==> src/rtl/key_press_classifier.sv <==
// Classifies debounced active-low key actions into short, long and double
// pulses using one shared duration counter and a registered pressed level.
module key_press_classifier #(
  parameter int CNT_W    = 8,
  parameter int LONG_CYC = 16,
  parameter int DBL_GAP  = 8
) (
  input  logic clk,
  input  logic rst_n,
  input  logic key_in,
  output logic short_p,
  output logic long_p,
  output logic double_p,
  output logic pressed
);

  localparam logic [2:0] ARM    = 3'd0;
  localparam logic [2:0] IDLE   = 3'd1;
  localparam logic [2:0] PRESS1 = 3'd2;
  localparam logic [2:0] WAIT2  = 3'd3;
  localparam logic [2:0] PRESS2 = 3'd4;
  localparam logic [2:0] HOLD   = 3'd5;

  localparam logic [CNT_W-1:0] ONE       = CNT_W'(1);
  localparam logic [CNT_W-1:0] LONG_LAST = CNT_W'(LONG_CYC - 1);
  localparam logic [CNT_W-1:0] GAP_LAST  = CNT_W'(DBL_GAP - 1);

  logic [2:0]       state, state_n;
  logic [CNT_W-1:0] cnt, cnt_n;
  logic             short_n, long_n, double_n, pressed_n;

  always_comb begin
    state_n  = state;
    cnt_n    = cnt;
    short_n  = 1'b0;
    long_n   = 1'b0;
    double_n = 1'b0;
    unique case (state)
      ARM: begin
        if (key_in) state_n = IDLE;
      end
      IDLE: begin
        if (!key_in) begin
          state_n = PRESS1;
          cnt_n   = ONE;
        end
      end
      PRESS1: begin
        if (key_in) begin
          state_n = WAIT2;
          cnt_n   = ONE;
        end else if (cnt == LONG_LAST) begin
          state_n = HOLD;
          long_n  = 1'b1;
        end else begin
          cnt_n = cnt + ONE;
        end
      end
      WAIT2: begin
        // A low sample wins over a timeout landing on the same sample
        if (!key_in) begin
          state_n = PRESS2;
          cnt_n   = ONE;
        end else if (cnt == GAP_LAST) begin
          state_n = IDLE;
          short_n = 1'b1;
        end else begin
          cnt_n = cnt + ONE;
        end
      end
      PRESS2: begin
        if (key_in) begin
          state_n  = IDLE;
          double_n = 1'b1;
        end else if (cnt == LONG_LAST) begin
          state_n  = HOLD;
          double_n = 1'b1;
        end else begin
          cnt_n = cnt + ONE;
        end
      end
      HOLD: begin
        if (key_in) state_n = IDLE;
      end
      default: state_n = ARM;
    endcase
  end

  assign pressed_n = (state_n == PRESS1) ||
                     (state_n == PRESS2) ||
                     (state_n == HOLD);

  always_ff @(posedge clk or negedge rst_n) begin
    if (!rst_n) begin
      state    <= ARM;
      cnt      <= '0;
      short_p  <= 1'b0;
      long_p   <= 1'b0;
      double_p <= 1'b0;
      pressed  <= 1'b0;
    end else begin
      state    <= state_n;
      cnt      <= cnt_n;
      short_p  <= short_n;
      long_p   <= long_n;
      double_p <= double_n;
      pressed  <= pressed_n;
    end
  end

endmodule

==> config.mk <==
export PLATFORM = asap7
export DESIGN_NAME = key_press_classifier
export DESIGN_NICKNAME = d
export VERILOG_FILES = /design/src/rtl/key_press_classifier.sv
export SDC_FILE = /design/constraint.sdc
export NUM_CORES = 1
export LEC_CHECK = 0
export ABC_AREA = 1
export BUFFER_PORTS_ARGS = -buffer_cell BUFx2_ASAP7_75t_R
export CAP_MARGIN = 15
export CORE_MARGIN = 2
export CORE_UTILIZATION = 60
export CORNER = TC
export DETAILED_ROUTE_END_ITERATION = 8
export GPL_TIMING_DRIVEN = 0
export MAX_ROUTING_LAYER = M5
export PLACE_DENSITY = 0.81
export SKIP_LAST_GASP = 1
export SYNTH_ARGS = -nofsm -noshare
export SYNTH_HDL_FRONTEND = slang
export SYNTH_SLANG_ARGS = --single-unit
export TNS_END_PERCENT = 1
==> constraint.sdc <==
# times in ps, capacitances in fF
create_clock -name clk -period 350 [get_ports clk]
set_input_delay 17.5 -clock clk [delete_from_list [all_inputs] [get_ports clk]]
set_output_delay 17.5 -clock clk [all_outputs]
set_load 0.5 [all_outputs]
==> metrics.md, run 1 <==
| Metric | Value |
|---|---|
| Run status | finished clean |
| Largest net degree at the start of global routing | 16 |
| Die W | 9.34 um |
| DR iter-0 viols | 11 |
| Clock Path Buffers | 2 |
| Final Cycle Share | 79.9% |
| Top Usage Layer GRT | M3 |
| DP HPWL | 207 um |
| CTS Hold Buffers Added | 2 |
| DR vias/cell | 5.28 |
| Final core occ | 73.9% |
| Post CTS Setup Buffer Count | 0 |
| Antenna Nets Post-Route | 0 |
| Asr flop ratio synth | 100% |
| Multi-input combinational cell area | 9.74 um^2 |
| Post-synth top area share | 33.2% |
| Die area | 87.3 um^2 |
| # diodes | 0 |
| Top cells by area in the synthesized netlist | DFFASRHQNx1, NAND2x2, OAI21x1 |
| Vias | 997 |
| Critical Path AT | 310 ps |
| Root buffer cell | BUFx2 |
| Nature of the critical path endpoint | register |
| Mapped Area | 17.1 um^2 |
| Maximum clock rate | 3580 MHz |
| Layout cell share with drive strength beyond 1 | 29.1% |
| Synth area leader | DFFASRHQNx1 |
| GPL Wtd Cong | 0.556 |
| Global-route usage over all layers | 4.88% |
| Grt M3 use | 8.08% |
| Area delta synth->final | 15.9% |
| Slew headroom | 79.5% |
| Cell Rows | 19 |
| Fillers | 158 |
| Synth Register Bits | 15 |
| Final WL | 244 um |
| Hold WS | 4.39 ps |
| Clock transition at path regs | 28 ps |
| DP Worst Slack | 71.2 ps |
| Seq/Total Area, Yosys | 33.2% |
| Drt wl/cell | 1.29 um |
| Maximum VDD drop | 0.00490 V |
| Fin. max-slew vios | 0 |
| Leak pwr | 14.2 nW |
| Final Skew | 3.70 ps |
| RSZ-0062 raised after global routing | false |
| Final hold violation count | 0 |
| Min Clock Period, post-route | 279 ps |
| Ys Warns | 1 |
| Global-route wire length before repair | 430 um |
| Starting Density | 63.8% |
| Worst path required time | 380 ps |
| Port Buffers | 6 |
| # resized after CTS | 0 |
| Gr ovfl total | 0 |
| M4 GRT Util | 1.02% |
| TritonCTS clock tree | done |
| GR Layer Usage M2 | 7.39% |
| Core Box Area | 26.9 um^2 |
| Reg area | 5.69 um^2 |
| Synth Flop Type | DFFASRHQNx1 |
| Total negative slack | 0 ps |
| CP Class | reg2reg |
| Max_cap viols | 0 |
| Vias in the first global route | 1034 |
| Post-synthesis cell count | 125 |
| Post-Syn Area per Cell | 0.137 um^2 |
| Cell variety after synth | 24 |
| Final critical-path setup slack | 70.5 ps |
| Num CTS Buffers | 3 |
| Max H-tree Level | 1 |
| Hold crit path type | in2async |
| CP max FO | 10 |
| DRC violations left | 0 |
| Overall Power | 0.000233 W |
| CP Launch Type | register |
| CTS Sinks | 15 |
| IO Count | 7 |
| Pwr per Cell Area | 11700 nW/um^2 |
| Nets@finish | 155 |
| Drt pass-1 iters | 2 |
| Tightest Pin Transition | 65.7 ps |
| Die Y | 9.34 um |
| Endpoints failing setup | 0 |
| Clk Latency, worst-skew pair | 44 ps |
## layout make-up
class / instances / share of cell area [%]
Inverter: 25 / 6.31
Timing Repair Buffer: 8 / 2.94
Tie cell: 15 / 3.30
Sequential cell: 15 / 28.6
Clock buffer: 4 / 2.13
Buffer: 2 / 2.06
Tap cell: 38 / 5.58
Multi-Input combinational cell: 82 / 49.0
## per-stage QoR
step           cell area (um^2)  std cells
2_1_floorplan              17.7        139
3_3_place_gp               19.3        183
3_5_place_dp               19.3        183
4_1_cts                    19.9        189
5_1_grt                    19.9        189
6_report                   19.9        189
## power by group
part           internal (W)  switching, W
Sequential        0.0000482     0.0000135
Clock             0.0000207     0.0000166
Combinational     0.0000499     0.0000836
Total              0.000119      0.000114
## registers in the layout, indices dropped and copies added, names as in the netlist
| register | cells |
|---|---|
| cnt | 8 |
| pressed | 1 |
| double_p | 1 |
| state | 3 |
| short_p | 1 |
| long_p | 1 |
## worst paths after layout
| path | slack, ps | to | cells after the start | start |
|---|---|---|---|---|
| min in group clk | 24 | state[0] | 4 | key_in |
| max in group asynchronous | 324 | cnt[6] | 3 | rst_n |
| min | 4 | cnt[0] | 3 | rst_n |
| max reg2reg | 71 | cnt[7] | 8 | state[1] |
| max | 71 | cnt[7] | 8 | state[1] |
| min reg2reg | 69 | cnt[6] | 1 | cnt[6] |
## placed cells by master, fill, tap and decap left out, types with 2 or more instances in the layout
cell type / netlist / routed
NAND2x2: 9 / 9
BUFx2: 0 / 11
XOR2x2: 4 / 4
NOR2x1: 11 / 11
AO21x1: 7 / 7
OAI21x1: 11 / 11
AOI21x1: 5 / 5
NAND3x1: 5 / 5
NOR2x2: 6 / 6
TIEHIx1: 1 / 15
DFFASRHQNx1: 15 / 15
INVx2: 4 / 4
NAND2x1: 14 / 14
INVx1: 19 / 19
NOR3x1: 3 / 3
OA21x2: 2 / 2
## synth_stat cells (2+ instances only)
cell,n
AO21x1,7
AOI21x1,5
DFFASRHQNx1,15
INVx1,19
INVx2,4
NAND2x1,14
NAND2x2,9
NAND3x1,5
NOR2x1,11
NOR2x2,6
NOR3x1,3
OA21x2,2
OAI21x1,11
XOR2x2,4
## routing by layer
metal | vias to the layer above | wire length [um]
M1 | 419 | -
M2 | 546 | 90
M3 | 25 | 128
M4 | 7 | 16
M5 | 0 | 9
M6 | 0 | 0
M7 | - | 0
## cells by family after synthesis
group / synth area share [%]
other: 0.255
AND/OR/NAND/NOR: 36.6
XOR/XNOR: 3.74
flip-flops: 33.2
AO/OA/AOI/OAI: 16.5
buffers and inverters: 9.70
## worst max-delay path: stages (launching register included)
cell         delay [ps]
DFFASRHQNx1          88
INVx2                18
NOR2x1               21
AOI21x1              26
AOI21x1              28
NAND2x2              28
BUFx12f              26
OAI21x1              14
NAND2x2              14
Power figures use the tool's default switching activity.
==> inputs of run 2 (changes only) <==
--- a/config.mk
+++ b/config.mk
@@ -5,11 +5,11 @@
 export SDC_FILE = /design/constraint.sdc
 export NUM_CORES = 1
 export LEC_CHECK = 0
-export ABC_AREA = 1
+export ABC_AREA = 0
 export BUFFER_PORTS_ARGS = -buffer_cell BUFx2_ASAP7_75t_R
 export CAP_MARGIN = 15
 export CORE_MARGIN = 2
-export CORE_UTILIZATION = 60
+export CORE_UTILIZATION = 59
 export CORNER = TC
 export DETAILED_ROUTE_END_ITERATION = 8
 export GPL_TIMING_DRIVEN = 0
==> constraint.sdc (replaced) <==
# times in ps, capacitances in fF
create_clock -name clk -period 280 [get_ports clk]
set_input_delay 14 -clock clk [delete_from_list [all_inputs] [get_ports clk]]
set_output_delay 14 -clock clk [all_outputs]
set_load 0.5 [all_outputs]
==> metrics.md, run 2 <==
| Metric | Value |
|---|---|
| Run status | complete, but fails checks |
| Failing checks | negative setup slack |
| Min Clock Period, post-route | 280 ps (+0.981 ps) |
| Fin. max-slew vios | 0 (unchanged) |
| # diodes | 0 (unchanged) |
| DR iter-0 viols | 19 (+8) |
| Clock Path Buffers | 2 (unchanged) |
| Regs by FF count | cnt (8), state (3) |
| Nature of the critical path endpoint | register |
| Maximum VDD drop | 0.00650 V (+33%) |
| CP Class | reg2reg |
| Final Skew | 3.88 ps (+0.172 ps) |
| Top delay family on crit path | compound AO/OA/AOI/OAI gates |
| Cell variety after synth | 29 (+21%) |
| DP Worst Slack | -29.3 ps (-100 ps) |
| Top cells by area in the synthesized netlist | DFFASRHQNx1, AO21x1, AOI22x1 |
| Cell area after placement | 16.6 um^2 (-14%) |
| DRC violations left | 0 (unchanged) |
| Post-Syn Area per Cell | 0.138 um^2 (+0.56%) |
| RSZ-0062 raised after global routing | true |
| Pwr per Cell Area | 18200 nW/um^2 (+55%) |
| Critical Path AT | 307 ps (-3 ps) |
| Maximum clock rate | 3570 MHz (-0.35%) |
| Clk Latency, worst-skew pair | 44 ps (about the same) |
| Cell Rows | 17 (-2) |
| CTS Sinks | 15 (unchanged) |
| Starting Density | 64.8% (+1.0 points) |
| Die Y | 8.98 um (-3.9%) |
| Critical-path cell list | BUFx6f, XNOR2x2, OR3x1, AOI22x1, AO211x2, AO32x1 |
| Synth area leader | DFFASRHQNx1 |
| Post-synth top area share | 38.9% (+5.7 points) |
| Nets@finish | 147 (-5.2%) |
| Post-synthesis cell count | 106 (-15%) |
| Worst path required time | 306 ps (-74 ps) |
| IO Count | 7 (unchanged) |
| Hold crit path type | in2async |
| R2R depth | 6 (-2) |
| TritonCTS clock tree | done |
| Final critical-path setup slack | -0.463 ps (-71.0 ps) |
| Layout cell share with drive strength beyond 1 | 36.4% (+7.2 points) |
| Count leader, synth | DFFASRHQNx1 |
| Synth Register Bits | 15 (unchanged) |
| CP max FO | 7 (-3) |
| Area delta synth->final | 25.1% |
| Endpoints failing setup | 1 (+1) |
| Global-route wire length before repair | 464 um (+7.9%) |
| Final WL | 289 um (+18%) |
| CP max-delay cell | DFFASRHQNx1 |
| Max reg flops | 8 (unchanged) |
| FF-to-FF End | cnt[7] |
| R2R setup slack | -0.5 ps (-71 ps) |
| Synth Flop Type | DFFASRHQNx1 |
| Gr ovfl total | 0 (unchanged) |
| Fillers | 106 (-33%) |
| Mapped Area | 14.6 um^2 (-15%) |
| Largest net degree at the start of global routing | 16 (unchanged) |
| WP buf/inv | 1 (-1) |
| Num CTS Buffers | 3 (unchanged) |
| DR vias/cell | 6.17 (+17%) |
| Final Cycle Share | 100% (+20 points) |
| Multi-input combinational cell area | 7.58 um^2 (-22%) |
| Reg area | 5.69 um^2 (unchanged) |
| Reg2reg start | state[0] |
| Vias | 1092 (+9.5%) |
| Clock transition at path regs | 27 ps (-2 ps) |
| Crit-path max cell delay | 70 ps (-18 ps) |
| Final hold violation count | 0 (unchanged) |
| Drt pass-1 iters | 3 (+1) |
| GPL Wtd Cong | 0.516 (-7.2%) |
| Seq/Total Area, Yosys | 38.9% (+5.7 points) |
| Max_cap viols | 0 (unchanged) |
| Root buffer cell | BUFx2 |
| Port Buffers | 5 (-1) |
| Design area | 18.3 um^2 (-8.0%) |
| Most flops, register | cnt |
| CP Launch Type | register |
| Antenna Nets Post-Route | 0 (unchanged) |
| DP HPWL | 191 um (-8.0%) |
| Core Box Area | 22.6 um^2 (-16%) |
| Final core occ | 81.0% (+7.1 points) |
| Total negative slack | -0.463 ps (-0.463 ps) |
| Synth top cells by count | DFFASRHQNx1, INVx1, AO21x1 |
| Ys Warns | 1 (unchanged) |
| Max H-tree Level | 1 (unchanged) |
| Slew headroom | 80.1% (+0.62 points) |
| Die area | 80.6 um^2 (-7.7%) |
| Tightest Pin Transition | 63.7 ps (-1.98 ps) |
| Most frequent cells in the layout | DFFASRHQNx1, TIEHIx1, BUFx3 |
| Asr flop ratio synth | 100% (unchanged) |
| Die W | 8.98 um (-3.9%) |
| Leak pwr | 13.3 nW (-6.6%) |
| Drt wl/cell | 1.63 um (+26%) |
| Vias in the first global route | 1043 (+0.87%) |
| Global-route usage over all layers | 5.88% (+1.0 points) |
-- run 2: cell types whose count changed in the layout (fill, tap and decap cells not counted), moves of 7 or more --
| cell | before | now |
|---|---|---|
| OAI21x1 | 11 | 1 |
| NAND2x2 | 9 | 0 |
| NAND2x1 | 14 | 4 |
| OR3x1 | 0 | 7 |
| INVx1 | 19 | 10 |
| BUFx3 | 0 | 14 |
-- run 2: per-stage QoR --
stage	hold slack [ps]	std cells	total power [W]
floorplan	-7.16	120	0.000244
global placement	22.8	159	0.000260
detailed placement	22.8	159	0.000263
CTS	0.730	171	0.000311
global route	0.217	177	0.000344
finish	0.00944	177	0.000332
-- run 2: worst max-delay path by stage --
stage                     startpoint  endpoint  slack (ps)  depth (start not counted)
after global routing        state[0]    cnt[6]          -6                          6
after global placement        cnt[0]    cnt[2]         -29                          6
after detailed placement      cnt[0]    cnt[2]         -29                          6
after floorplan             state[1]    cnt[2]         -16                          7
final                       state[0]    cnt[7]        -0.5                          6
after CTS                   state[0]    cnt[7]          -1                          6
-- run 2: logic make-up after synthesis --
family / Yosys count / synth area share [%]
and+or+nand+nor: 37 / 24.7
buffers and inverters: 21 / 8.88
xor gates and xnor gates: 1 / 1.10
AOI/OAI and AO/OA: 31 / 26.1
other: 1 / 0.299
DFF: 15 / 38.9
-- run 2: power by group --
| part | switching (W) | total (W) | internal (W) |
|---|---|---|---|
| combinational | 0.000105 | 0.000220 | 0.000115 |
| clock | 0.0000199 | 0.0000344 | 0.0000145 |
| sequential | 0.0000110 | 0.0000771 | 0.0000662 |
-- run 2: worst register-to-register path, stage delays in order (launching register included) --
cell	delay, ps
DFFASRHQNx1	70
BUFx6f	26
XNOR2x2	35
OR3x1	36
AOI22x1	34
AO211x2	36
AO32x1	26
-- run 2: cell type report --
class | count | area share (%)
inverters | 14 | 3.67
flip-flops and latches | 15 | 31.1
tie cells | 15 | 3.59
well taps | 34 | 5.43
multi-input cells | 69 | 41.5
clock buffers | 4 | 1.60
plain buffers | 7 | 4.63
repair buffers | 19 | 8.46
-- run 2: what timing repair did --
action / CTS / global route
gates resized for setup: 3 / 2
setup endpoints to repair: 8 / 7
hold buffers: 3 / 0
hold endpoints to repair: 17 / 0
setup buffers: 5 / 6
pin swaps: 2 / 3
-- run 2: per-layer routing --
metal	up-vias	wire length (um)	GRT usage, %	part of all wire [%]
M7	-	0	-	0
M6	0	0	-	0
M5	0	7	1.88	2.4
M4	5	26	1.60	9.0
M3	67	149	9.18	52
M2	588	104	9.26	36
M1	432	-	-	-
==> inputs of run 3 (changes only) <==
--- a/config.mk
+++ b/config.mk
@@ -8,8 +8,10 @@
 export ABC_AREA = 0
 export BUFFER_PORTS_ARGS = -buffer_cell BUFx2_ASAP7_75t_R
 export CAP_MARGIN = 15
+export CELL_PAD_IN_SITES_DETAIL_PLACEMENT = 0
+export CELL_PAD_IN_SITES_GLOBAL_PLACEMENT = 1
 export CORE_MARGIN = 2
-export CORE_UTILIZATION = 59
+export CORE_UTILIZATION = 48
 export CORNER = TC
 export DETAILED_ROUTE_END_ITERATION = 8
 export GPL_TIMING_DRIVEN = 0
==> metrics.md, run 3 (synthesis gave the netlist of run 2 again) <==
| Metric | Value |
|---|---|
| Int Power | 0.000198 W (+1.5%) |
| Pwr per Cell Area | 17700 nW/um^2 (-2.3%) |
| Drt wl/cell | 1.41 um (-13%) |
| Die Y | 9.52 um (+6.0%) |
| Max reg flops | 8 (unchanged) |
| Cell Count, Final, Fillers Out | 184 (+4.0%) |
| M2 wire length | 110 um (+5.8%) |
| Global-route wire length before repair | 429 um (-7.5%) |
| Crit-path max cell delay | 67 ps (-3 ps) |
| M4 wire length | 22 um (-15%) |
| DR vias/cell | 5.96 (-3.5%) |
| Core Box Area | 28.0 um^2 (+24%) |
| Largest net degree at the start of global routing | 16 (unchanged) |
| Hold crit path type | in2async |
| Leak pwr | 13.7 nW (+3.2%) |
| Crit-path most repeated cell | BUFx6f |
| Nets@finish | 150 (+2.0%) |
| Overall Power | 0.000331 W (about the same) |
| Logic gate share of total power | 66.5% (about the same) |
| Psw | 0.000133 W (-2.3%) |
| Endpoints failing setup | 0 (-1) |
| Drt pass-1 iters | 2 (-1) |
| Global-route usage over all layers | 4.66% (-1.2 points) |
| TritonCTS clock tree | done |
| Starting Density | 52.2% (-13 points) |
| DP HPWL | 183 um (-4.0%) |
| CTS Sinks | 15 (unchanged) |
| Port Buffers | 5 (unchanged) |
| Switching portion of total power | 40.1% (-0.93 points) |
| WP buf/inv | 3 (+2) |
| Final Cycle Share | 99.7% (-0.42 points) |
| Fin. max-slew vios | 0 (unchanged) |
| Fillers | 149 (+41%) |
| Final hold violation count | 0 (unchanged) |
| Vias in the first global route | 982 (-5.8%) |
| CP Class | reg2reg |
| Tightest Pin Transition | 64.5 ps (+0.830 ps) |
| Cell Rows | 19 (+2) |
| GPL Wtd Cong | 0.519 (+0.52%) |
| Maximum VDD drop | 0.00890 V (+37%) |
| IO Count | 7 (unchanged) |
| Most frequent cells in the layout | DFFASRHQNx1, TIEHIx1, BUFx3, BUFx2, INVx1 |
| Final core occ | 66.8% (-14 points) |
| DR iter-0 viols | 8 (-11) |
| # diodes | 0 (unchanged) |
| Final WL | 260 um (-10%) |
| Clk Latency, worst-skew pair | 43 ps (about the same) |
| Die W | 9.52 um (+6.0%) |
| CP max-delay cell | DFFASRHQNx1 |
| Most flops, register | cnt |
| Register share of total power | 23.1% (about the same) |
| Clock Path Buffers | 2 (unchanged) |
| Slew headroom | 79.8% (-0.26 points) |
| Top Layer Used | M5 |
| Critical-path cell list | INVx2, OR3x1, BUFx6f, OA211x2, BUFx6f, OR4x2, AOI22x1 |
| Top delay family on crit path | simple AND/OR/NAND/NOR gates |
| Root buffer cell | BUFx2 |
| Antenna Nets Post-Route | 0 (unchanged) |
| CP Launch Type | register |
| Layout cell share with drive strength beyond 1 | 37.7% (+1.3 points) |
| Regs by FF count | cnt (8), state (3) |
| Area delta synth->final | 27.8% |
| Maximum clock rate | 3580 MHz (+0.42%) |
| Num CTS Buffers | 3 (unchanged) |
| RSZ-0062 raised after global routing | true |
| Clock transition at path regs | 27 ps (about the same) |
| Critical Path AT | 304 ps (-3 ps) |
| Max_cap viols | 0 (unchanged) |
| M3 WL | 123 um (-17%) |
| Clock share of power | 10.4% (about the same) |
| Placed instance count | 163 (+2.5%) |
| Run status | finished clean |
| Min Clock Period, post-route | 279 ps (-1.17 ps) |
| DRC violations left | 0 (unchanged) |
| CP max FO | 10 (+3) |
| Nature of the critical path endpoint | register |
| Worst path required time | 305 ps (-2 ps) |
| Final Skew | 3.16 ps (-0.719 ps) |
| Vias | 1096 (+0.37%) |
| Gr ovfl total | 0 (unchanged) |
| Max H-tree Level | 1 (unchanged) |
| Die area | 90.6 um^2 (+12%) |
run 3: cell types whose count changed in the layout (fill, tap and decap cells not counted), sizes merged:
cell	delta
BUF	+3
run 3: metal layers:
| metal | up-vias | track usage [%] |
|---|---|---|
| M7 | - | - |
| M3 | 51 | 6.96 |
| M6 | 0 | - |
| M5 | 0 | 0.825 |
| M2 | 603 | 8.18 |
| M1 | 438 | - |
| M4 | 4 | 1.40 |
run 3: path summary, 6_finish.rpt:
path,startpoint,cells after the start,slack (ps),endpoint
min in group clk,key_in,4,18,state[2]
min reg2reg,cnt[3],1,69,cnt[3]
min,rst_n,3,2,cnt[3]
max reg2reg,state[1],7,0.7,cnt[2]
max in group asynchronous,rst_n,3,257,state[1]
max,state[1],7,0.7,cnt[2]
run 3: area by class of cell:
class                   instances  area (um^2)  area share [%]
repair buffers                 22         1.78            9.52
multi-input cells              69         7.58            40.6
tie cells                      15        0.656            3.51
clock buffers                   4        0.292            1.56
flip-flops and latches         15         5.69            30.4
inverters                      14        0.671            3.59
plain buffers                   7        0.904            4.84
well taps                      38         1.11            5.93
run 3: metrics by stage:
step	setup slack, ps	setup TNS, ps	hold WS, ps	area, um^2
after floorplan	-15.8	-46.6	-7.16	15.3
after global placement	-30.6	-148	23.2	16.8
after detailed placement	-31.2	-157	23.6	16.8
after CTS	-0.872	-0.872	0.894	17.7
after global routing	-5.88	-12.0	1.52	18.7
final	0.705	0	2.29	18.7
run 3: what timing repair did:
action                                 in CTS  in global routing
endpoints found under the hold margin      17                  1
hold buffers                                3                  1
setup endpoints to repair                   7                  7
setup buffers                               4                  9
pin swaps                                   3                  4
gates resized for setup                     3                  3
run 3: power groups by stage:
stage               combinational (W)  clock [W]  sequential (W)
floorplan                    0.000165          0       0.0000796
global placement             0.000180          0       0.0000810
detailed placement           0.000182          0       0.0000810
CTS                          0.000197  0.0000354       0.0000761
global route                 0.000229  0.0000379       0.0000774
finish                       0.000220  0.0000345       0.0000765
run 3: tightest hold or removal path, stage by stage:
cell   delay, ps
BUFx2         13
BUFx2         16
BUFx2         38
